This run uses the IHP SG13G2 PDK with a modified .lib file. The gates' delay, capacitance and power values were changed, so the results differ from those of the original IHP SG13G2. The other PDK files (.lef, .gds, wire RC) are unchanged.

File: config.mk
export PLATFORM = ihp-sg13g2
export DESIGN_NAME = reaction_test_controller
export DESIGN_NICKNAME = d
export VERILOG_FILES = /design/src/rtl/reaction_test_controller.sv
export SDC_FILE = /design/constraint.sdc
export NUM_CORES = 1
export LEC_CHECK = 0
export ABC_AREA = 1
export BUFFER_PORTS_ARGS = -buffer_cell sg13g2_buf_2
export CORE_MARGIN = 24
export CORE_UTILIZATION = 35
export CTS_BUF_LIST = sg13g2_buf_4 sg13g2_buf_8
export DETAILED_ROUTE_END_ITERATION = 6
export GPL_ROUTABILITY_DRIVEN = 1
export LIB_FILES = /design/modified/sg13g2_stdcell_typ_1p20V_25C.lib
export PLACE_DENSITY = 0.5
export SLEW_MARGIN = 20
export SYNTH_ARGS = -nofsm -noshare
export SYNTH_HDL_FRONTEND = slang
export SYNTH_SLANG_ARGS = --single-unit
export TNS_END_PERCENT = 10
File: constraint.sdc
create_clock -name clk -period 2.9 [get_ports clk]
set_input_delay 0.58 -clock clk [delete_from_list [all_inputs] [get_ports clk]]
set_output_delay 0.58 -clock clk [all_outputs]
set_load 0.01 [all_outputs]
File: src/rtl/reaction_test_controller.sv
// Reaction-timer game sequencer: button edge detect, 1 ms tick, LFSR countdown and early/good/late result.
// Define REACTION_BEST_TIME_EN to add the best-time register and its best/best_valid ports.
module reaction_test_controller #(
  parameter int unsigned TICK_DIV     = 50000,
  parameter int unsigned INIT_MS      = 1000,
  parameter int unsigned MIN_DELAY_MS = 1000,
  parameter logic [13:0] RAND_MASK    = 14'h07FF,
  parameter int unsigned LATE_MS      = 1000
) (
  input  logic        clk,
  input  logic        rst,
  input  logic        start_p,
  input  logic        stop_p,
  input  logic        clear_p,
  output logic [2:0]  state,
  output logic [13:0] reaction,
`ifdef REACTION_BEST_TIME_EN
  output logic [13:0] best,
  output logic        best_valid,
`endif
  output logic        led
);

  localparam int unsigned CNT_W = 14;
  localparam int unsigned DIV_W = (TICK_DIV > 1) ? $clog2(TICK_DIV) : 1;

  localparam logic [2:0] ST_START = 3'b000;
  localparam logic [2:0] ST_INIT  = 3'b001;
  localparam logic [2:0] ST_COUNT = 3'b010;
  localparam logic [2:0] ST_TEST  = 3'b011;
  localparam logic [2:0] ST_EARLY = 3'b100;
  localparam logic [2:0] ST_GOOD  = 3'b101;
  localparam logic [2:0] ST_LATE  = 3'b110;

  localparam logic [CNT_W-1:0] INIT_HOLD = CNT_W'(INIT_MS);
  localparam logic [CNT_W-1:0] MIN_DLY   = CNT_W'(MIN_DELAY_MS);
  localparam logic [CNT_W-1:0] LATE_VAL  = CNT_W'(LATE_MS);
  localparam logic [DIV_W-1:0] DIV_LAST  = DIV_W'(TICK_DIV - 1);

  logic [2:0]       state_q, state_d;
  logic [2:0]       btn_sync_q, btn_sync_d;
  logic [2:0]       btn_prev_q, btn_prev_d;
  logic [DIV_W-1:0] div_q, div_d;
  logic [15:0]      lfsr_q, lfsr_d;
  logic [CNT_W-1:0] hold_q, hold_d;
  logic [CNT_W-1:0] delay_q, delay_d;
  logic [CNT_W-1:0] reaction_q, reaction_d;
  logic             led_q, led_d;
  logic [CNT_W-1:0] reaction_inc;
  logic             tick, start_ev, stop_ev, clear_ev;

`ifdef REACTION_BEST_TIME_EN
  logic [CNT_W-1:0] best_q, best_d;
  logic             best_valid_q, best_valid_d;
`endif

  // Free-running helpers: button sync/edge, ms divider, LFSR
  always_comb begin
    btn_sync_d   = {clear_p, stop_p, start_p};
    btn_prev_d   = btn_sync_q;
    tick         = (div_q == DIV_LAST);
    div_d        = tick ? '0 : div_q + DIV_W'(1);
    lfsr_d       = {lfsr_q[14:0], lfsr_q[15] ^ lfsr_q[13] ^ lfsr_q[12] ^ lfsr_q[10]};
    start_ev     = btn_sync_q[0] & ~btn_prev_q[0];
    stop_ev      = btn_sync_q[1] & ~btn_prev_q[1];
    clear_ev     = btn_sync_q[2] & ~btn_prev_q[2];
    reaction_inc = reaction_q + CNT_W'(1);
  end

  // State and datapath registers
  always_ff @(posedge clk or posedge rst) begin
    if (rst) begin
      state_q    <= ST_START;
      btn_sync_q <= '0;
      btn_prev_q <= '0;
      div_q      <= '0;
      lfsr_q     <= 16'hACE1;
      hold_q     <= '0;
      delay_q    <= '0;
      reaction_q <= '0;
      led_q      <= 1'b0;
    end else begin
      state_q    <= state_d;
      btn_sync_q <= btn_sync_d;
      btn_prev_q <= btn_prev_d;
      div_q      <= div_d;
      lfsr_q     <= lfsr_d;
      hold_q     <= hold_d;
      delay_q    <= delay_d;
      reaction_q <= reaction_d;
      led_q      <= led_d;
    end
  end

  // Next-state logic; clear overrides everything, 111 falls back to START
  always_comb begin
    state_d = state_q;
    if (clear_ev) begin
      state_d = ST_START;
    end else begin
      unique case (state_q)
        ST_START: if (start_ev) state_d = ST_INIT;
        ST_INIT:  if (tick && hold_q == '0) state_d = ST_COUNT;
        ST_COUNT: begin
          if (stop_ev)                      state_d = ST_EARLY;
          else if (tick && delay_q == '0)   state_d = ST_TEST;
        end
        ST_TEST: begin
          if (stop_ev)                              state_d = ST_GOOD;
          else if (tick && reaction_inc == LATE_VAL) state_d = ST_LATE;
        end
        ST_EARLY, ST_GOOD, ST_LATE: if (start_ev) state_d = ST_INIT;
        default: state_d = ST_START;
      endcase
    end
  end

  // Counters and outputs; stop beats the terminal tick because it is tested first
  always_comb begin
    hold_d     = hold_q;
    delay_d    = delay_q;
    reaction_d = reaction_q;
    led_d      = (state_d == ST_TEST);
    if (clear_ev) begin
      reaction_d = '0;
    end else begin
      unique case (state_q)
        ST_START: if (start_ev) hold_d = INIT_HOLD;
        ST_INIT: begin
          if (tick) begin
            if (hold_q == '0) delay_d = MIN_DLY + (lfsr_q[13:0] & RAND_MASK);
            else              hold_d  = hold_q - CNT_W'(1);
          end
        end
        ST_COUNT: begin
          if (stop_ev) begin
            reaction_d = '0;
          end else if (tick) begin
            if (delay_q == '0) reaction_d = '0;
            else               delay_d    = delay_q - CNT_W'(1);
          end
        end
        ST_TEST: if (!stop_ev && tick) reaction_d = reaction_inc;
        ST_EARLY, ST_GOOD, ST_LATE: begin
          if (start_ev) begin
            hold_d     = INIT_HOLD;
            reaction_d = '0;
          end
        end
        default: reaction_d = '0;
      endcase
    end
  end

`ifdef REACTION_BEST_TIME_EN
  // Best time only updates on TEST->GOOD and survives clear
  always_comb begin
    best_d       = best_q;
    best_valid_d = best_valid_q;
    if (state_q == ST_TEST && state_d == ST_GOOD &&
        (!best_valid_q || reaction_q < best_q)) begin
      best_d       = reaction_q;
      best_valid_d = 1'b1;
    end
  end

  always_ff @(posedge clk or posedge rst) begin
    if (rst) begin
      best_q       <= '0;
      best_valid_q <= 1'b0;
    end else begin
      best_q       <= best_d;
      best_valid_q <= best_valid_d;
    end
  end

  assign best       = best_q;
  assign best_valid = best_valid_q;
`endif

  assign state    = state_q;
  assign reaction = reaction_q;
  assign led      = led_q;

endmodule

File: ihp-sg13g2_excerpts/config.mk
# Excerpt of ihp-sg13g2/config.mk
# A value set with ?= is a default, which the design's own settings replace.
export DONT_USE_CELLS += \
sg13g2_lgcp_1 \
sg13g2_sighold \
sg13g2_slgcp_1 \
sg13g2_dfrbp_2
export MIN_ROUTING_LAYER    ?= Metal2
export MAX_ROUTING_LAYER    ?= Metal5
File: ihp-sg13g2_excerpts/tech.lef
# Excerpt of ihp-sg13g2/lef/sg13g2_tech.lef
LAYER Metal1
  TYPE ROUTING ;
  DIRECTION HORIZONTAL ;
  PITCH 0.42 ;
  WIDTH 0.16 ;
END Metal1
LAYER Metal2
  TYPE ROUTING ;
  DIRECTION VERTICAL ;
  PITCH 0.48 ;
  WIDTH 0.20 ;
END Metal2
LAYER Metal3
  TYPE ROUTING ;
  DIRECTION HORIZONTAL ;
  PITCH 0.42 ;
  WIDTH 0.20 ;
END Metal3
LAYER Metal4
  TYPE ROUTING ;
  DIRECTION VERTICAL ;
  PITCH 0.48 ;
  WIDTH 0.20 ;
END Metal4
LAYER Metal5
  TYPE ROUTING ;
  DIRECTION HORIZONTAL ;
  PITCH 0.42 ;
  WIDTH 0.20 ;
END Metal5
# Excerpt of ihp-sg13g2/lef/sg13g2_stdcell.lef
SITE CoreSite
  CLASS CORE ;
  SIZE 0.48 BY 3.78 ;
END CoreSite
File: ihp-sg13g2_excerpts/setRC.tcl
# Excerpt of ihp-sg13g2/setRC.tcl
# kohm/um and pF/um, for estimates until the routed wires are extracted.
set_layer_rc -layer Metal2 -resistance 2.53519E-03 -capacitance 1.69121E-04
set_layer_rc -layer Metal3 -resistance 1.54329E-03 -capacitance 1.82832E-04
set_layer_rc -layer Metal4 -resistance 6.31424E-04 -capacitance 1.66454E-04
set_layer_rc -layer Metal5 -resistance 6.84051E-04 -capacitance 8.57431E-05
set_wire_rc -signal -resistance 2.07259E-03 -capacitance 1.73072E-04
set_wire_rc -clock -resistance 2.48603E-03 -capacitance 1.44812E-04
File: ihp-sg13g2_excerpts/modified/cells.lib
/* modified .lib (not the original values) */
/* An excerpt, not the whole library; the values are the modified ones that the flow read. It holds,
   for a selection of cell families, the type with the most instances after synthesis of run 1. It
   also covers part of the worst setup path after synthesis of run 1. Some of that path's arcs have
   their delay table, with only the index points near the path's slews and loads. The other tables
   are samples, cut to their first index points. Everything else is left out. */
/* /design/modified/sg13g2_stdcell_typ_1p20V_25C.lib (modified) */
library (sg13g2_stdcell_typ_1p20V_25C) {
  delay_model : table_lookup;
  capacitive_load_unit (1,pf);
  leakage_power_unit : "1pW";
  time_unit : "1ns";
  voltage_unit : "1V";
  input_threshold_pct_fall : 50;
  input_threshold_pct_rise : 50;
  nom_voltage : 1.2;
  output_threshold_pct_fall : 50;
  output_threshold_pct_rise : 50;
  slew_lower_threshold_pct_fall : 20;
  slew_lower_threshold_pct_rise : 20;
  slew_upper_threshold_pct_fall : 80;
  slew_upper_threshold_pct_rise : 80;
  power_lut_template (POWER_7x7ds1) {
    variable_1 : input_transition_time;
    variable_2 : total_output_net_capacitance;
  }
  lu_table_template (TIMING_DELAY_7x7ds1) {
    variable_1 : input_net_transition;
    variable_2 : total_output_net_capacitance;
  }
  power_lut_template (passive_POWER_7x1ds1) {
    variable_1 : input_transition_time;
  }
  cell (sg13g2_a21oi_1) {
    area : 9.072;
    cell_leakage_power : 195.756;
    pin (Y) {
      direction : "output";
      function : "!((A1*A2)+B1)";
      max_capacitance : 0.3;
      timing () {
        related_pin : "A1";
        timing_sense : negative_unate;
        timing_type : combinational;
        cell_fall (TIMING_DELAY_7x7ds1) {
          index_1 ("0.0186, 0.0966");
          index_2 ("0.001, 0.0234");
          values ( \
            "0.0292205, 0.099365", \
            "0.0507881, 0.130452" \
          );
        }
      }
    }
    pin (A1) {
      direction : "input";
      capacitance : 0.00322489;
    }
    pin (A2) {
      direction : "input";
      capacitance : 0.00326295;
    }
    pin (B1) {
      direction : "input";
      capacitance : 0.00307977;
    }
  }
  cell (sg13g2_and3_1) {
    area : 12.7008;
    cell_leakage_power : 134.929;
    pin (X) {
      direction : "output";
      function : "(A*B*C)";
      max_capacitance : 0.3;
      timing () {
        related_pin : "A";
        timing_sense : positive_unate;
        timing_type : combinational;
        cell_rise (TIMING_DELAY_7x7ds1) {
          index_1 ("0.0186, 0.0966, 0.174");
          index_2 ("0.001, 0.0234");
          values ( \
            "0.0737183, 0.135717", \
            "0.099794, 0.162211", \
            "0.118776, 0.182452" \
          );
        }
      }
    }
    pin (A) {
      direction : "input";
      capacitance : 0.00256108;
    }
    pin (B) {
      direction : "input";
      capacitance : 0.00253955;
    }
    pin (C) {
      direction : "input";
      capacitance : 0.0025477;
    }
  }
  cell (sg13g2_buf_1) {
    area : 7.2576;
    cell_leakage_power : 211.809;
    pin (X) {
      direction : "output";
      function : "A";
      max_capacitance : 0.3;
    }
    pin (A) {
      direction : "input";
      capacitance : 0.00208232;
    }
  }
  cell (sg13g2_buf_4) {
    area : 14.5152;
    pin (X) {
      direction : "output";
      function : "A";
      max_capacitance : 1.2;
      timing () {
        related_pin : "A";
        timing_sense : positive_unate;
        timing_type : combinational;
        cell_rise (TIMING_DELAY_7x7ds1) {
          index_1 ("0.0186, 0.0966, 0.174");
          index_2 ("0.001, 0.0936");
          values ( \
            "0.0566902, 0.117178", \
            "0.0900496, 0.151483", \
            "0.113655, 0.177067" \
          );
        }
      }
    }
    pin (A) {
      direction : "input";
      capacitance : 0.00340598;
    }
  }
  cell (sg13g2_buf_8) {
    area : 23.5872;
    pin (X) {
      direction : "output";
      function : "A";
      max_capacitance : 2.4;
      timing () {
        related_pin : "A";
        timing_sense : positive_unate;
        timing_type : combinational;
        cell_fall (TIMING_DELAY_7x7ds1) {
          index_1 ("0.0186, 0.0966, 0.174");
          index_2 ("0.001, 0.1872");
          values ( \
            "0.0504326, 0.102867", \
            "0.0801584, 0.133561", \
            "0.0999496, 0.155083" \
          );
        }
      }
    }
    pin (A) {
      direction : "input";
      capacitance : 0.00788052;
    }
  }
  cell (sg13g2_dfrbpq_1) {
    area : 48.9888;
    cell_leakage_power : 740.248;
    pin (Q) {
      direction : "output";
      function : "IQ";
      max_capacitance : 0.3;
      timing () {
        related_pin : "CLK";
        timing_sense : non_unate;
        timing_type : rising_edge;
        cell_fall (TIMING_DELAY_7x7ds1) {
          index_1 ("0.0186, 0.0966");
          index_2 ("0.001, 0.0234");
          values ( \
            "0.121885, 0.165203", \
            "0.151596, 0.195014" \
          );
        }
      }
    }
    pin (CLK) {
      direction : "input";
      capacitance : 0.00321283;
      internal_power () {
        rise_power (passive_POWER_7x1ds1) {
          index_1 ("0.0186, 0.0966, 0.174");
          values ( \
            "0.0148027, 0.0142851, 0.0143204" \
          );
        }
      }
    }
    pin (D) {
      direction : "input";
      capacitance : 0.00164676;
    }
    pin (RESET_B) {
      direction : "input";
      capacitance : 0.00590053;
    }
    ff (IQ,IQN) {
      clear : "RESET_B'";
      clocked_on : "CLK";
      next_state : "D";
    }
  }
  cell (sg13g2_inv_1) {
    area : 5.4432;
    cell_leakage_power : 87.5744;
    pin (Y) {
      direction : "output";
      function : "!(A)";
      max_capacitance : 0.3;
      timing () {
        related_pin : "A";
        timing_sense : negative_unate;
        timing_type : combinational;
        cell_rise (TIMING_DELAY_7x7ds1) {
          index_1 ("0.0186, 0.0966, 0.174");
          index_2 ("0.001, 0.0234, 0.039");
          values ( \
            "0.0248833, 0.102725, 0.155046", \
            "0.0481984, 0.154129, 0.208534", \
            "0.0598458, 0.194846, 0.255597" \
          );
        }
      }
      internal_power () {
        related_pin : "A";
        rise_power (POWER_7x7ds1) {
          index_1 ("0.0186, 0.0966");
          index_2 ("0.001, 0.0234, 0.039");
          values ( \
            "0.00250531, 0.00322167, 0.00321182", \
            "0.00250457, 0.0028229, 0.00294939" \
          );
        }
      }
    }
    pin (A) {
      direction : "input";
      capacitance : 0.0030395;
    }
  }
  cell (sg13g2_nand2_1) {
    area : 7.2576;
    cell_leakage_power : 118.619;
    pin (Y) {
      direction : "output";
      function : "!(A*B)";
      max_capacitance : 0.3;
    }
    pin (A) {
      direction : "input";
      capacitance : 0.00291479;
    }
    pin (B) {
      direction : "input";
      capacitance : 0.0030079;
    }
  }
  cell (sg13g2_nand3_1) {
    area : 9.072;
    pin (Y) {
      direction : "output";
      function : "!(A*B*C)";
      max_capacitance : 0.3;
      timing () {
        related_pin : "A";
        timing_sense : negative_unate;
        timing_type : combinational;
        cell_fall (TIMING_DELAY_7x7ds1) {
          index_1 ("0.0186, 0.0966");
          index_2 ("0.001, 0.0234");
          values ( \
            "0.0527155, 0.216292", \
            "0.0833047, 0.260497" \
          );
        }
      }
    }
    pin (A) {
      direction : "input";
      capacitance : 0.00290857;
    }
    pin (B) {
      direction : "input";
      capacitance : 0.00303958;
    }
    pin (C) {
      direction : "input";
      capacitance : 0.00300896;
    }
  }
  cell (sg13g2_nor2_1) {
    area : 7.2576;
    cell_leakage_power : 85.4112;
    pin (Y) {
      direction : "output";
      function : "!(A+B)";
      max_capacitance : 0.3;
      timing () {
        related_pin : "B";
        timing_sense : negative_unate;
        timing_type : combinational;
        cell_rise (TIMING_DELAY_7x7ds1) {
          index_1 ("0.0186, 0.0966");
          index_2 ("0.001, 0.0234");
          values ( \
            "0.0244562, 0.11584", \
            "0.0402396, 0.1402" \
          );
        }
      }
      internal_power () {
        related_pin : "B";
        rise_power (POWER_7x7ds1) {
          index_1 ("0.0186, 0.0966, 0.174");
          index_2 ("0.001, 0.0234, 0.039");
          values ( \
            "0.00266232, 0.00316028, 0.00316326", \
            "0.00256289, 0.00285839, 0.00290072", \
            "0.00274655, 0.00283202, 0.00285472" \
          );
        }
      }
    }
    pin (A) {
      direction : "input";
      capacitance : 0.00273661;
    }
    pin (B) {
      direction : "input";
      capacitance : 0.00262715;
    }
  }
  cell (sg13g2_o21ai_1) {
    area : 9.072;
    cell_leakage_power : 195.026;
    pin (Y) {
      direction : "output";
      function : "!((A1+A2)*B1)";
      max_capacitance : 0.3;
      timing () {
        related_pin : "A1";
        timing_sense : negative_unate;
        timing_type : combinational;
        cell_rise (TIMING_DELAY_7x7ds1) {
          index_1 ("0.0186, 0.0966, 0.174");
          index_2 ("0.001, 0.0234, 0.039");
          values ( \
            "0.0634994, 0.212446, 0.314435", \
            "0.0905809, 0.24323, 0.345488", \
            "0.10819, 0.269577, 0.372209" \
          );
        }
      }
    }
    pin (A1) {
      direction : "input";
      capacitance : 0.003911;
    }
    pin (A2) {
      direction : "input";
      capacitance : 0.0038751;
    }
    pin (B1) {
      direction : "input";
      capacitance : 0.00372317;
    }
  }
  cell (sg13g2_or2_1) {
    area : 9.072;
    cell_leakage_power : 173.491;
    pin (X) {
      direction : "output";
      function : "(A+B)";
      max_capacitance : 0.3;
      timing () {
        related_pin : "A";
        timing_sense : positive_unate;
        timing_type : combinational;
        cell_rise (TIMING_DELAY_7x7ds1) {
          index_1 ("0.0186, 0.0966, 0.174");
          index_2 ("0.001, 0.0234");
          values ( \
            "0.045657, 0.0990962", \
            "0.0757596, 0.129623", \
            "0.0951726, 0.14974" \
          );
        }
      }
    }
    pin (A) {
      direction : "input";
      capacitance : 0.00291312;
    }
    pin (B) {
      direction : "input";
      capacitance : 0.0027106;
    }
  }
  cell (sg13g2_xnor2_1) {
    area : 14.5152;
    cell_leakage_power : 288.255;
    pin (Y) {
      direction : "output";
      function : "!(A^B)";
      max_capacitance : 0.3;
      timing () {
        related_pin : "A";
        timing_sense : non_unate;
        timing_type : combinational;
        cell_rise (TIMING_DELAY_7x7ds1) {
          index_1 ("0.0186, 0.0966");
          index_2 ("0.001, 0.0234");
          values ( \
            "0.0446048, 0.15286", \
            "0.067189, 0.179238" \
          );
        }
      }
    }
    pin (A) {
      direction : "input";
      capacitance : 0.00528448;
    }
    pin (B) {
      direction : "input";
      capacitance : 0.00478301;
    }
  }
}
# results with the modified .lib
# Yosys cells after proc, flatten, opt, wreduce, memory -nomap -nowiden
# Cells that the tools add are included.
# Widths: inputs -> output; s select.
[totals] regBits=84 latchBits=0 ramBits=0 rom_bits=0 in_bits=5 output_inout_bits=18 word_cells=87 mem_count=0
[op_classes] addsub=5 multipliers=0 n_div=0 magnitude_cmp=0 eq_ne=21 n_shift=0 n_mux=26 bitwise_logic=10 reduce_logical=16
[ops] operator="$mux 14" count=14
[ops] operator="$pmux 14 s2" count=2
[ops] operator="$pmux 14 s4" count=1
[ops] operator="$logic_not 14->1" count=2
[ops] operator="$sub 14x1->14 const B" count=2
[ops] operator="$mux 3" count=7
[ops] operator="$add 16x1->16 const B" count=1
[ops] operator="$eq 16x16->1 const B" count=1
[ops] operator="$mux 16" count=1
[ops] operator="$add 14x1->14 const B" count=1
[ops] operator="$eq 14x10->1 const B" count=1
[ops] operator="$add 10x11->12 const A" count=1
[ops] operator="$ne 2x2->1 const B" count=6
[ops] operator="$pmux 3 s4" count=1
[ops] operator="$reduce_and 5->1" count=2
[ops] operator="$eq 3x2->1 const B" count=3
[ops] operator="$eq 3x3->1 const B" count=3
[ops] operator="$ne 4x4->1 const B" count=2
[ops] operator="$reduce_and 7->1" count=1
[ops] operator="$ne 3x3->1 const B" count=2
[ops] operator="$logic_and 1x1->1" count=4
[ops] operator="$ne 2x1->1 const B" count=2
[ops] operator="$not 1->1" count=4
[ops] operator="$reduce_bool 2->1" count=2
[ops] operator="8 further kinds" count=12

# Longest topological paths before layout
# Gate-level depths: netlist of run 1.
[logic_depth] ltp_word=8 mapped_depth=17 ltp_nobuf=16

# Worst setup path after synthesis of run 1
# No wires, ideal clock.
[synth_path] path_kind="register -> register" from="register delay_q[0]" to="register reaction_q[4], in the netlist reaction[4]" setup_ns=0.092 t_arrival_ns=1.165 t_required_ns=2.808 setup_slack_ns=1.643 stages_incl_launch_ff=15 n_path_buf=2 period_less_slack_ns=1.257 path_cell_list="dfrbpq_1 nor3_2 nand3_1 nor4_2 nand2_2 nor4_2 nand2_2 nor2_2 a21oi_1 nor2b_1 buf_4 nor2_2 buf_8 nor2_1 nor2_1"
[synth_between] elab_chain_len=3
[synth_lines] element="from (decl)" line="46" rtl="logic [CNT_W-1:0] delay_q, delay_d;"
[synth_lines] element="from (signal assigned)" line="89" rtl="delay_q <= delay_d;"
[synth_lines] element="$logic_not 14->1" line="139" rtl="if (delay_q == '0) reaction_d = '0;"
[synth_lines] element="$ne 4x4->1 (no line)"
[synth_lines] element="$reduce_and 5->1 (no line)"
[synth_lines] element="to (signal assigned)" line="90" rtl="reaction_q <= reaction_d;"
[synth_lines] element="to (decl)" line="47" rtl="logic [CNT_W-1:0] reaction_q, reaction_d;"
# Every way passes these cells.
# A chain may end at the register's enable or synchronous reset.

# Worst setup path after layout of run 1
[layout_path] from="register hold_q[1]" to="register delay_q[3]"
[layout_between] elab_chain_len=3
[layout_lines] element="from (decl)" line="45" rtl="logic [CNT_W-1:0] hold_q, hold_d;"
[layout_lines] element="from (signal assigned)" line="88" rtl="hold_q <= hold_d;"
[layout_lines] element="$logic_not 14->1" line="131" rtl="if (hold_q == '0) delay_d = MIN_DLY + (lfsr_q[13:0] & RAND_MASK);"
[layout_lines] element="$ne 2x2->1 (no line)"
[layout_lines] element="$reduce_and 7->1 (no line)"
# Every way passes these cells.

# Use of the excerpt's cells after synthesis of run 1
[synth_cell_usage] lib_cell="nor2_1" count=143 total_area_um2=1037.8
[synth_cell_usage] lib_cell="inv_1" count=93 total_area_um2=506.2
[synth_cell_usage] lib_cell="dfrbpq_1" count=84 total_area_um2=4115.1
[synth_cell_usage] lib_cell="a21oi_1" count=35 total_area_um2=317.5
[synth_cell_usage] lib_cell="nand2_1" count=23 total_area_um2=166.9
[synth_cell_usage] lib_cell="xnor2_1" count=16 total_area_um2=232.2
[synth_cell_usage] lib_cell="buf_1" count=8 total_area_um2=58.1
[synth_cell_usage] lib_cell="buf_4" count=4 total_area_um2=58.1
[synth_cell_usage] lib_cell="buf_8" count=3 total_area_um2=70.8
[synth_cell_usage] lib_cell="nand3_1" count=2 total_area_um2=18.1
[synth_cell_usage] lib_cell="o21ai_1" count=2 total_area_um2=18.1
[synth_cell_usage] lib_cell="and3_1" count=1 total_area_um2=12.7
[synth_cell_usage] lib_cell="or2_1" count=1 total_area_um2=9.1
[synth_cell_usage] lib_cell="types not in the excerpt (18)" count=158 total_area_um2=1643.8
[synth_cell_usage] lib_cell="all cells" count=573 total_area_um2=8264.6

# Worst setup path after synthesis of run 1, arc by arc
# No wires, ideal clock.
[synth_path_start] path_kind="register -> register" launch_clk_at_ns=0.0000
[synth_arcs] lib_cell="dfrbpq_1" arc="CLK -> Q" edge_in_out="rise -> fall" input_slew_ns=0.0000 output_load_pF=0.0164 cell_delay_ns=0.1446 out_arrival_ns=0.1446
[synth_arcs] lib_cell="nor3_2" arc="A -> Y" edge_in_out="fall -> rise" input_slew_ns=0.0463 output_load_pF=0.0113 cell_delay_ns=0.0861 out_arrival_ns=0.2307
[synth_arcs] lib_cell="nand3_1" arc="A -> Y" edge_in_out="rise -> fall" input_slew_ns=0.0742 output_load_pF=0.0126 cell_delay_ns=0.1640 out_arrival_ns=0.3946
[synth_arcs] lib_cell="nor4_2" arc="D -> Y" edge_in_out="fall -> rise" input_slew_ns=0.1575 output_load_pF=0.0111 cell_delay_ns=0.1131 out_arrival_ns=0.5078
[synth_arcs] lib_cell="nand2_2" arc="A -> Y" edge_in_out="rise -> fall" input_slew_ns=0.1159 output_load_pF=0.0151 cell_delay_ns=0.1090 out_arrival_ns=0.6167
[synth_arcs] lib_cell="nor4_2" arc="D -> Y" edge_in_out="fall -> rise" input_slew_ns=0.0859 output_load_pF=0.0116 cell_delay_ns=0.1021 out_arrival_ns=0.7188
[synth_arcs] lib_cell="nand2_2" arc="A -> Y" edge_in_out="rise -> fall" input_slew_ns=0.1125 output_load_pF=0.0106 cell_delay_ns=0.0930 out_arrival_ns=0.8118
[synth_arcs] lib_cell="nor2_2" arc="B -> Y" edge_in_out="fall -> rise" input_slew_ns=0.0709 output_load_pF=0.0086 cell_delay_ns=0.0490 out_arrival_ns=0.8608
[synth_arcs] lib_cell="a21oi_1" arc="A1 -> Y" edge_in_out="rise -> fall" input_slew_ns=0.0426 output_load_pF=0.0026 cell_delay_ns=0.0410 out_arrival_ns=0.9017
[synth_arcs] lib_cell="nor2b_1" arc="A -> Y" edge_in_out="fall -> rise" input_slew_ns=0.0318 output_load_pF=0.0036 cell_delay_ns=0.0376 out_arrival_ns=0.9394
[synth_arcs] lib_cell="buf_4" arc="A -> X" edge_in_out="rise -> rise" input_slew_ns=0.0350 output_load_pF=0.0239 cell_delay_ns=0.0787 out_arrival_ns=1.0181
[synth_arcs] lib_cell="nor2_2" arc="B -> Y" edge_in_out="rise -> fall" input_slew_ns=0.0332 output_load_pF=0.0180 cell_delay_ns=0.0326 out_arrival_ns=1.0507
[synth_arcs] lib_cell="buf_8" arc="A -> X" edge_in_out="fall -> fall" input_slew_ns=0.0370 output_load_pF=0.0256 cell_delay_ns=0.0644 out_arrival_ns=1.1151
[synth_arcs] lib_cell="nor2_1" arc="B -> Y" edge_in_out="fall -> rise" input_slew_ns=0.0206 output_load_pF=0.0027 cell_delay_ns=0.0318 out_arrival_ns=1.1469
[synth_arcs] lib_cell="nor2_1" arc="B -> Y" edge_in_out="rise -> fall" input_slew_ns=0.0289 output_load_pF=0.0017 cell_delay_ns=0.0182 out_arrival_ns=1.1651
[synth_path_end] t_arrival_ns=1.1651 t_required_ns=2.8080 setup_slack_ns=1.6429

# results with the modified .lib
==> results of run 1 <==
logic make-up after synthesis:
family | Yosys count | synth area share
simple gates | 302 | 0.3150
xor+xnor | 23 | 0.04040
buf+inv | 119 | 0.09352
compound gates | 45 | 0.05312
flops | 84 | 0.4979
per-layer routing:
layer / vias to the layer above / routed length [um]
Metal5: - / 0
Metal4: 0 / 154
Metal3: 35 / 5786
Metal2: 1560 / 6659
Metal1: 1976 / -
Yosys cell counts (2+ instances only):
| library cell | instances | share of area |
|---|---|---|
| nor2_1 | 143 | 0.13 |
| o21ai_1 | 2 | 0.0022 |
| xor2_1 | 7 | 0.012 |
| a21o_1 | 5 | 0.0077 |
| nor2_2 | 12 | 0.016 |
| buf_1 | 8 | 0.0070 |
| nand3_1 | 2 | 0.0022 |
| buf_4 | 4 | 0.0070 |
| nand2_1 | 23 | 0.020 |
| nand2_2 | 9 | 0.012 |
| nor2b_1 | 21 | 0.023 |
| inv_2 | 11 | 0.0097 |
| nor3_1 | 73 | 0.080 |
| xnor2_1 | 16 | 0.028 |
| nor4_2 | 6 | 0.016 |
| nor3_2 | 5 | 0.0099 |
| a21oi_1 | 35 | 0.038 |
| buf_8 | 3 | 0.0086 |
| dfrbpq_1 | 84 | 0.50 |
| inv_1 | 93 | 0.061 |
registers in the layout, indices dropped and copies added (netlist names):
name        flops
div_q          16
lfsr_q         16
delay_q        14
hold_q         14
reaction       14
btn_prev_d      3
btn_prev_q      3
state           3
led             1
how the worst min path moves through the flow:
stage / slack, ns / startpoint / end
floorplan: 0.15 / btn_prev_d[0] / btn_prev_q[0]
global placement: 0.15 / btn_prev_d[2] / btn_prev_q[2]
detailed placement: 0.16 / btn_prev_d[2] / btn_prev_q[2]
CTS: 0.16 / btn_prev_d[2] / btn_prev_q[2]
global route: 0.17 / lfsr_q[8] / lfsr_q[9]
finish: 0.16 / btn_prev_d[0] / btn_prev_q[0]
per-stage QoR:
step           cell area (um2)  hold WS, ns
6_report                  9099       0.1595
5_1_grt                   9099       0.1683
4_1_cts                   9099       0.1625
3_5_place_dp              8524       0.1568
3_3_place_gp              8524       0.1541
2_1_floorplan             8265       0.1498
power groups by stage:
stage	Combinational [mW]	Clock [mW]	Sequential, mW
finish	0.345	1.04	2.37
global route	0.396	1.10	2.38
CTS	0.350	1.06	2.37
detailed placement	0.349	0	2.38
global placement	0.345	0	2.38
floorplan	0.277	0	2.38
worst reg2reg max path, delay by kind of cell, from the launching register on:
family | cells | stage delay [ns]
AOI/OAI and AO/OA | 1 | 0.05
DFF | 1 | 0.17
buffers and inverters | 3 | 0.33
and+or+nand+nor | 11 | 0.97
layout by cell type, fill, tap and decap left out, drive strengths merged:
cell,Yosys,final
nand2b,1,1
a21o,5,5
inv,104,104
buf,15,85
nand3,2,2
a22oi,1,1
nor2b,22,22
nor3,78,78
a221oi,1,1
nor4,7,7
nand2,32,32
or2,1,1
xor2,7,7
xnor2,16,16
o21ai,2,2
a21oi,36,36
and3,2,2
nor2,155,155
dfrbpq,84,84
nand4,1,1
and2,1,1
area by class of cell:
class,count,area [um2],area share
Sequential cell,84,4115,0.4522
Clock buffer,29,575.2,0.06321
Multi-Input combinational cell,370,3377,0.3711
Timing Repair Buffer,56,446.3,0.04905
Inverter,104,586.1,0.06441
==> implementation parameters, run 1 <==
Parameter                              Value

STA
  Maximum clock skew at final layout    0.01115 ns
  Remaining max-slew budget at the tightest pin    0.8827
  Number of hold violations in the final report    0
  Least-Margin Pin Slew    slightly below 0.3 ns
  Tmin final    about 1.6 ns
  Max Clk Rate    roughly 610 MHz
  Max-fanout violation count    1
  Pins over their slew limit    0
  Final cycle utilization of the critical path    0.5609
  Final worst setup slack    around 1.3 ns
  Setup TNS after final layout    0 ns
  # setup viols final    0
  RSZ-0062 raised after global routing    no

Pwr
  Sequential cell fraction of total power    0.632
  Comb power frac    0.092
  Switch Pwr    ~0.6 mW
  Switching Share    0.1556
  Post-layout power    about 3.7 mW
  Leakage component of the power    about 1000 nW
  Internal    3.164 mW
  Worst supply voltage drop on vdd    around 4.9 mV
  Total power density per cell area    411.9 nW/um2
  Clock share of power    0.276

Critical path
  Cell count along the critical path    15
  Critical path origin    hold_q[1]
  Setup slack of the most critical reg-to-reg path    1.27 ns
  Delay of the slowest cell on the worst path    around 0.17 ns
  Maximum fanout count along the critical path    8
  Category of the most critical setup path    reg -> reg
  Reg-to-Reg End    delay_q[3]
  Data required time at the worst endpoint    slightly below 3 ns
  Kind of cell adding the most delay to the critical path    simple AND/OR/NAND/NOR gates
  Crit path to    delay_q[3]
  CP Launch Type    flop
  FF-to-FF Start    hold_q[1]
  Worst path buffer plus inverter count    3
  CP Cell Sequence    nor3_2 -> nand2_2 -> nor3_2 -> nand2_2 -> nor4_2 -> nand2_2 -> nor4_2 -> nor2_1 -> nor2b_1 -> inv_2 -> nor2_2 -> buf_1 -> buf_1 -> nor2_1 -> a21oi_1
  Top cell by count, worst path    nand2_2
  Critical path data arrival time    around 1.7 ns
  Kind of end point of the critical path    flop
  Depth of the worst register-to-register path    15
  Critical-path top delay cell    dfrbpq_1

Global routing
  Pin count of the biggest net entering global routing    17
  Via count of the first global-routing pass    about 3700
  Total GRT Usage    0.04422
  Global Route Metal3 Usage    0.07270
  GR Layer Usage Metal4    0
  Antenna violations before repair    0
  Layer with the highest usage after global routing    Metal2
  First-pass GRT wire length    21530 um
  Aggregate global routing overflow    0
  Metal2 Track Usage GR    0.1078

CTS
  Clock transition time at the flip-flop clock pins of the worst setup and hold paths    ~0.030 ns
  Post_cts resized    0
  Hold buffer count at cts    0
  Number of sinks handled by clock tree synthesis    between 80 and 90
  Clk buf depth    2
  CTS tree    built
  Root buffer cell    buf_8
  Latest clock arrival within the worst-skew pair    about 0.18 ns
  Post CTS Setup Buffer Count    0
  TritonCTS Buffers    17
  CTS H-Tree Depth    4

Run
  Max-cap violations    0

Floorplan
  Well-Tap Cells    0
  Starting density of the core    0.3559
  I/O pin count    23
  Die boundary width    about 200 um
  Core area    between 20000 and 25000 um2
  Die Span Y    201.7 um
  Placement row count    40
  Die outline area    slightly above 40000 um2

Logic synthesis
  Synth Area per Inst    roughly 14 um2
  Part of the Yosys area used for sequential elements    0.4979
  Mapped Area    8265 um2
  Synthesized Nets    between 500 and 600
  Yosys synthesis warning count    1
  Netlist cell types    31
  #FFs+latches synth    between 80 and 90
  Dominant register cell in the synthesized netlist    dfrbpq_1
  Post-Syn Instances    approximately 570

Outcome
  Failing checks    max-fanout violations
  Status    finished, violations left

Final layout
  Fraction of final layout cells with drive strength greater than 1    0.1509
  Signed area change from the synthesized netlist to the final layout    10.10%
  Count of placed standard cells in the final layout, fillers left out    643
  Net total in the final layout    around 640
  Final Core Density    0.3918
  Diode count    0
  Final-layout fill cell count    about 1500

Placed design
  Placer Congestion    0.4646
  Worst slack, placed    1.278 ns
  Number of placed cells counting well taps    614
  Number of I/O port buffers    22
  Half-perimeter wire length after detailed placement    ~9400 um

Routing
  Average routed wire per standard cell    around 20 um
  Via density    approximately 5.6
  Routed Wire Length    roughly 13000 um
  Total via count after detailed routing    3571
  DRC violation count after routing    0
  Antenna-violating nets left    0
  Number of iterations in the first detailed-routing pass    4
  Starting DRC count in detailed routing    148

Worst hold path
  Cell depth of the worst hold path    0
  Worst min-delay path class    reg -> reg
Power figures use the tool's default switching activity.
==> run 2, diff against run 1 <==
- clock period: 2.9 -> 1.6 ns (I/O delays scaled with it)
# results with the modified .lib
==> run 2 against run 1 <==
  * The flow still finishes with violations (max-fanout violations)
  * Setup slack worse by 1.1 ns
  * Largest power group unchanged
  * Flip-flop and latch count unchanged
  * Utilization up 0.37 points
  * Routed wire length up 0.64%
  * Global-route usage about the same
  * Final cell count up 1.6%
  * Sequential share of layout area down 0.43 points
==> implementation parameters, run 2 (synthesis results as in run 1) <==
Parameter                              Value

Final layout
  Most common cell after layout, fill and taps aside    nor2_1 (unchanged)
  Diode count    0 (unchanged)
  Final-layout fill cell count    1509 (was 1511)
  Net total in the final layout    648 (was 638)
  Most frequent cells in the layout    143 x nor2_1, 92 x inv_1, 84 x dfrbpq_1 (was 143 x nor2_1, 93 x inv_1, 84 x dfrbpq_1)
  Signed area change from the synthesized netlist to the final layout    11.15% (was 10.10%)
  Top Registers    div_q: 16 flops, lfsr_q: 16 flops (unchanged)
  Count of placed standard cells in the final layout, fillers left out    653 (was 643)
  Final Core Density    0.3955 (was 0.3918)
  Fraction of final layout cells with drive strength greater than 1    0.1562 (was 0.1509)

STA
  # setup viols final    0 (unchanged)
  Least-Margin Pin Slew    0.2271 ns (was 0.2941 ns)
  Remaining max-slew budget at the tightest pin    0.9094 (was 0.8827)
  Max Clk Rate    681.4 MHz (was 614.8 MHz)
  Maximum clock skew at final layout    0.01562 ns (was 0.01115 ns)
  Max-fanout violation count    1 (unchanged)
  Setup TNS after final layout    0 ns (unchanged)
  RSZ-0062 raised after global routing    yes (was no)
  Number of hold violations in the final report    0 (unchanged)
  Tmin final    1.467 ns (was 1.627 ns)
  Pins over their slew limit    0 (unchanged)
  Final worst setup slack    0.1325 ns (was 1.273 ns)
  Final cycle utilization of the critical path    0.9172 (was 0.5609)

Critical path
  Critical-path top delay cell    dfrbpq_1 (unchanged)
  Maximum fanout count along the critical path    8 (unchanged)
  Reg-to-Reg End    reaction[1] (was delay_q[3])
  Setup slack of the most critical reg-to-reg path    0.13 ns (was 1.27 ns)
  CP Cell Sequence    nor3_2 -> nand3_1 -> buf_2 -> nor4_2 -> nand2_2 -> nor4_2 -> nand2_2 -> nor2_2 -> a21oi_1 -> nor2b_1 -> buf_1 -> nor3_1 -> nor2_1 (was nor3_2 -> nand2_2 -> nor3_2 -> nand2_2 -> nor4_2 -> nand2_2 -> nor4_2 -> nor2_1 -> nor2b_1 -> inv_2 -> nor2_2 -> buf_1 -> buf_1 -> nor2_1 -> a21oi_1)
  FF-to-FF Start    delay_q[0] (was hold_q[1])
  Category of the most critical setup path    reg -> reg (unchanged)
  Depth of the worst register-to-register path    13 (was 15)
  CP Launch Type    flop (unchanged)
  Data required time at the worst endpoint    1.69 ns (was 2.98 ns)
  Worst path buffer plus inverter count    2 (was 3)
  Delay of the slowest cell on the worst path    0.17 ns (about the same)
  Critical path data arrival time    1.56 ns (was 1.71 ns)
  Kind of cell adding the most delay to the critical path    simple AND/OR/NAND/NOR gates (unchanged)
  Kind of end point of the critical path    flop (unchanged)

Worst hold path
  Worst min-delay path class    reg -> reg (unchanged)
  Hold-critical path endpoint    btn_prev_q[2] (was btn_prev_q[0])
  Worst hold path startpoint    btn_prev_d[2] (was btn_prev_d[0])
  Cell depth of the worst hold path    0 (unchanged)

CTS
  Clock transition time at the flip-flop clock pins of the worst setup and hold paths    0.03 ns (about the same)
  Latest clock arrival within the worst-skew pair    0.18 ns (about the same)
  TritonCTS Buffers    17 (unchanged)
  Number of sinks handled by clock tree synthesis    84 (unchanged)
  CTS H-Tree Depth    4 (unchanged)
  Clk buf depth    2 (unchanged)
  Hold buffer count at cts    0 (unchanged)
  CTS tree    built (unchanged)
  Root buffer cell    buf_8 (unchanged)

Global routing
  First-pass GRT wire length    21710 um (was 21530 um)
  Total GRT Usage    0.04457 (was 0.04422)
  Antenna violations before repair    0 (unchanged)
  Pin count of the biggest net entering global routing    17 (unchanged)
  Via count of the first global-routing pass    3742 (was 3710)
  Aggregate global routing overflow    0 (unchanged)

Routing
  DRC violation count after routing    0 (unchanged)
  Metal4 WL    103 um (was 154 um)
  Starting DRC count in detailed routing    136 (was 148)
  Via density    5.450 (was 5.554)
  Antenna-violating nets left    0 (unchanged)
  Total length of routed Metal3 wires    6001 um (was 5786 um)
  Routed Wire Length    12680 um (was 12600 um)
  Total via count after detailed routing    3559 (was 3571)
  Number of iterations in the first detailed-routing pass    4 (unchanged)
  Routed Metal2 length    6576 um (was 6659 um)
  Average routed wire per standard cell    19.42 um (was 19.60 um)

Placed design
  Worst slack, placed    0.1105 ns (was 1.278 ns)
  Placer Congestion    0.4691 (was 0.4646)
  Number of I/O port buffers    22 (unchanged)
  Number of placed cells counting well taps    623 (was 614)
  Half-perimeter wire length after detailed placement    9521 um (was 9420 um)

Floorplan
  I/O pin count    23 (unchanged)
  Well-Tap Cells    0 (unchanged)
  Die outline area    40670 um2 (unchanged)
  Core area    23220 um2 (unchanged)
  Placement row count    40 (unchanged)
  Die boundary width    201.7 um (unchanged)
  Starting density of the core    0.3559 (unchanged)
  Die Span Y    201.7 um (unchanged)

Pwr
  Total power density per cell area    738.0 nW/um2 (was 411.9 nW/um2)
  Post-layout power    6.780 mW (was 3.748 mW)
  Leakage component of the power    1034 nW (was 1038 nW)
  Worst supply voltage drop on vdd    6.156 mV (was 4.948 mV)

Outcome
  Failing checks    max-fanout violations (unchanged)
  Status    finished, violations left (unchanged)

Run
  Max-cap violations    0 (unchanged)
-- run 2: cell types whose count changed in the layout (fill, tap and decap cells not counted), sizes merged --
cell	before	now
buf	85	95
-- run 2: how the worst max path moves through the flow --
stage          depth (start not counted)       start  slack (ns)       endpoint
2_1_floorplan                          1         rst        0.12  btn_prev_d[0]
3_3_place_gp                          13  delay_q[0]        0.11    reaction[1]
3_5_place_dp                          13  delay_q[0]        0.11    reaction[1]
4_1_cts                               13  delay_q[0]        0.12    reaction[1]
5_1_grt                               13  delay_q[0]       -0.01    reaction[1]
6_report                              13  delay_q[0]        0.13    reaction[1]
-- run 2: layer usage --
metal | vias to the layer above | part of all wire | track usage
Metal2 | 1536 | 0.52 | 0.1036
Metal5 | - | 0 | 0
Metal4 | 0 | 0.0081 | 0
Metal3 | 29 | 0.47 | 0.07719
Metal1 | 1994 | - | -
-- run 2: timing repair --
| action | 4_1_cts | 5_1_grt |
|---|---|---|
| setup buffers | 0 | 1 |
| endpoints found under the setup margin | 0 | 13 |
| gates resized for setup | 0 | 3 |
-- run 2: report_power, final --
part | total, mW | switching [mW] | internal [mW]
Clock | 1.87 | 0.601 | 1.26
Combinational | 0.628 | 0.317 | 0.311
Sequential | 4.29 | 0.122 | 4.16
-- run 2: stage by stage --
step,hold slack [ns],cell area [um2]
global route,0.1477,9186
detailed placement,0.1551,8593
floorplan,0.1498,8266
finish,0.1610,9186
global placement,0.1546,8593
CTS,0.1579,9168
-- run 2: final cells by class --
class / count / area, um2 / share of cell area
Timing Repair Buffer: 66 / 531.6 / 0.05787
Sequential cell: 84 / 4115 / 0.4480
Inverter: 104 / 587.9 / 0.06399
Clock buffer: 29 / 575.2 / 0.06261
Multi-Input combinational cell: 370 / 3377 / 0.3676
==> run 3, diff against run 2 <==
- BUFFER_PORTS_ARGS: -buffer_cell sg13g2_buf_2 -> -buffer_cell sg13g2_buf_4
- PLACE_DENSITY: 0.5 -> 0.52
- clock period: 1.6 -> 1.25 ns (I/O delays scaled with it)
# results with the modified .lib
==> run 3 against run 2 <==
  * The run ends with max-fanout violations, negative setup slack unresolved
  * Clock power is 27% higher
  * Clock skew fell by 0.0035 ns
  * Fmax up 17%
  * Final area is 8.0% higher
  * Sequential share of layout area fell by 3.2 points
  * Worst hold slack worse by 0.024 ns
  * Via count increased by 5.2%
  * First-iteration DRC count rose by 33%
  * Global-route usage grew 0.15 points
  * Combinational power is 54% higher
  * Highest routed layer unchanged
  * Sequential power grew 28%
  * Non-clock buffer count rose by 53
==> implementation parameters, run 3 (synthesis results as in run 1) <==
Parameter                              Value

Outcome
  Status    finished, violations left (unchanged)
  Failing checks    max-fanout violations, negative setup slack (was max-fanout violations)

Critical path
  Maximum fanout count along the critical path    5 (was 8)
  Kind of end point of the critical path    flop (unchanged)
  Data required time at the worst endpoint    1.35 ns (was 1.69 ns)
  CP Launch Type    flop (unchanged)
  Critical path data arrival time    1.35 ns (was 1.56 ns)
  Category of the most critical setup path    reg -> reg (unchanged)

Placed design
  Number of I/O port buffers    22 (unchanged)
  Placer Congestion    0.4679 (was 0.4691)
  Number of placed cells counting well taps    664 (was 623)
  Post-Place Cell Area    9065 um2 (was 8593 um2)
  Half-perimeter wire length after detailed placement    10150 um (was 9521 um)

Floorplan
  Die boundary width    201.7 um (unchanged)
  I/O pin count    23 (unchanged)
  Die Span Y    201.7 um (unchanged)
  Starting density of the core    0.3559 (unchanged)
  Well-Tap Cells    0 (unchanged)
  Die outline area    40670 um2 (unchanged)
  Core area    23220 um2 (unchanged)
  Placement row count    40 (unchanged)

STA
  Number of hold violations in the final report    0 (unchanged)
  Max Clk Rate    799.9 MHz (was 681.4 MHz)
  Pins over their slew limit    0 (unchanged)
  Final cycle utilization of the critical path    1.000 (was 0.9172)
  Setup TNS after final layout    -0.0001347 ns (was 0 ns)
  Least-Margin Pin Slew    0.2139 ns (was 0.2271 ns)
  Maximum clock skew at final layout    0.01212 ns (was 0.01562 ns)
  Tmin final    1.250 ns (was 1.467 ns)
  Max-fanout violation count    1 (unchanged)
  Remaining max-slew budget at the tightest pin    0.9147 (was 0.9094)
  # setup viols final    1 (was 0)
  Worst hold slack    0.1370 ns (was 0.1610 ns)
  Final worst setup slack    -0.0001347 ns (was 0.1325 ns)
  RSZ-0062 raised after global routing    yes (unchanged)

Routing
  DRC violation count after routing    0 (unchanged)
  Average routed wire per standard cell    19.23 um (was 19.42 um)
  Via density    5.305 (was 5.450)
  Total via count after detailed routing    3745 (was 3559)
  Starting DRC count in detailed routing    181 (was 136)
  Number of iterations in the first detailed-routing pass    4 (unchanged)
  Routed Wire Length    13580 um (was 12680 um)
  Antenna-violating nets left    0 (unchanged)

CTS
  CTS tree    built (unchanged)
  Number of sinks handled by clock tree synthesis    84 (unchanged)
  Clk buf depth    2 (unchanged)
  CTS H-Tree Depth    4 (unchanged)
  TritonCTS Buffers    17 (unchanged)
  Clock transition time at the flip-flop clock pins of the worst setup and hold paths    0.03 ns (about the same)
  Root buffer cell    buf_8 (unchanged)
  Latest clock arrival within the worst-skew pair    0.18 ns (about the same)

Global routing
  Pin count of the biggest net entering global routing    17 (unchanged)
  Metal2 Track Usage GR    0.1087 (was 0.1036)
  Aggregate global routing overflow    0 (unchanged)
  Total GRT Usage    0.04602 (was 0.04457)
  Global Route Metal3 Usage    0.07836 (was 0.07719)
  Via count of the first global-routing pass    3788 (was 3742)
  Antenna violations before repair    0 (unchanged)
  GR Layer Usage Metal4    0 (unchanged)
  First-pass GRT wire length    22060 um (was 21710 um)
  Layer with the highest usage after global routing    Metal2 (unchanged)

Final layout
  Most frequent cells in the layout    131 x nor2_1, 89 x inv_1, 77 x dfrbpq_1 (was 143 x nor2_1, 92 x inv_1, 84 x dfrbpq_1)
  Net total in the final layout    701 (was 648)
  Final design area excluding fillers    9925 um2 (was 9186 um2)
  Diode count    0 (unchanged)
  Signed area change from the synthesized netlist to the final layout    20.09% (was 11.15%)
  Fraction of final layout cells with drive strength greater than 1    0.2224 (was 0.1562)
  Final-layout fill cell count    1453 (was 1509)
  Most common cell after layout, fill and taps aside    nor2_1 (unchanged)
  Count of placed standard cells in the final layout, fillers left out    706 (was 653)
  Top Registers    div_q: 16 flops, lfsr_q: 16 flops (unchanged)

Pwr
  Leakage component of the power    1014 nW (was 1034 nW)
  Total power density per cell area    890.3 nW/um2 (was 738.0 nW/um2)
  Worst supply voltage drop on vdd    8.776 mV (was 6.156 mV)
  Post-layout power    8.836 mW (was 6.780 mW)

Worst hold path
  Worst min-delay path class    in -> reg (was reg -> reg)

Run
  Max-cap violations    0 (unchanged)
[run 3: cell count changes in the layout (fill, tap and decap cells not counted), sizes merged]
| cell | previous run | this run |
|---|---|---|
| buf | 95 | 148 |
[run 3: worst max-delay path, stage by stage (launching register included)]
cell,delay [ns]
dfrbpq_2,0.15
nand2_2,0.09
nor4_2,0.09
nand2_2,0.08
nor4_2,0.10
nand2_2,0.09
nor3_2,0.14
xnor2_1,0.12
buf_1,0.07
buf_1,0.05
buf_1,0.05
buf_1,0.05
nor2_1,0.02
nor2_1,0.04
nor2_1,0.02
[run 3: cell type report]
class,instances,area (um2),share of cell area
Inverter,104,600.6,0.06051
Timing Repair Buffer,119,1127,0.1135
Multi-Input combinational cell,370,3495,0.3521
Sequential cell,84,4128,0.4159
Clock buffer,29,575.2,0.05795
[run 3: stage by stage]
| stage | util | worst slack, ns |
|---|---|---|
| 6_report | 0.4273 | -0.0001347 |
| 4_1_cts | 0.4160 | -0.007441 |
| 3_5_place_dp | 0.3903 | -0.03088 |
| 5_1_grt | 0.4273 | -0.08405 |
| 3_3_place_gp | 0.3903 | -0.01583 |
| 2_1_floorplan | - | -0.007058 |
[run 3: power breakdown]
group / internal [mW] / switching, mW
combinational: 0.501 / 0.467
clock: 1.62 / 0.765
sequential: 5.34 / 0.142
total: 7.46 / 1.37
[run 3: routing by layer]
layer   share of wire  routed length [um]  vias to the layer above
Metal5              0                   0                        -
Metal4         0.0069                  94                        0
Metal3           0.46                6197                       26
Metal2           0.54                7283                     1605
Metal1              -                   -                     2114
[run 3: path summary, 6_finish.rpt]
check / startpoint / end / slack, ns / cells past startpoint
setup / recovery: reaction[0] / reaction[12] / -0.0001 / 14
hold / removal: clear_p / btn_prev_d[2] / 0.14 / 1
setup reg to reg: reaction[0] / reaction[12] / -0.0001 / 14
hold reg to reg: btn_prev_d[0] / btn_prev_q[0] / 0.16 / 0
max in group asynchronous: rst / div_q[6] / 0.67 / 4
min in group asynchronous: rst / hold_q[2] / 0.28 / 2
[run 3: what timing repair did]
action	in CTS	in global routing
resized for setup	4	48
cloned	0	0
setup endpoints to repair	16	48
setup buffers	1	12
hold buffers	0	0
pin swaps	0	8
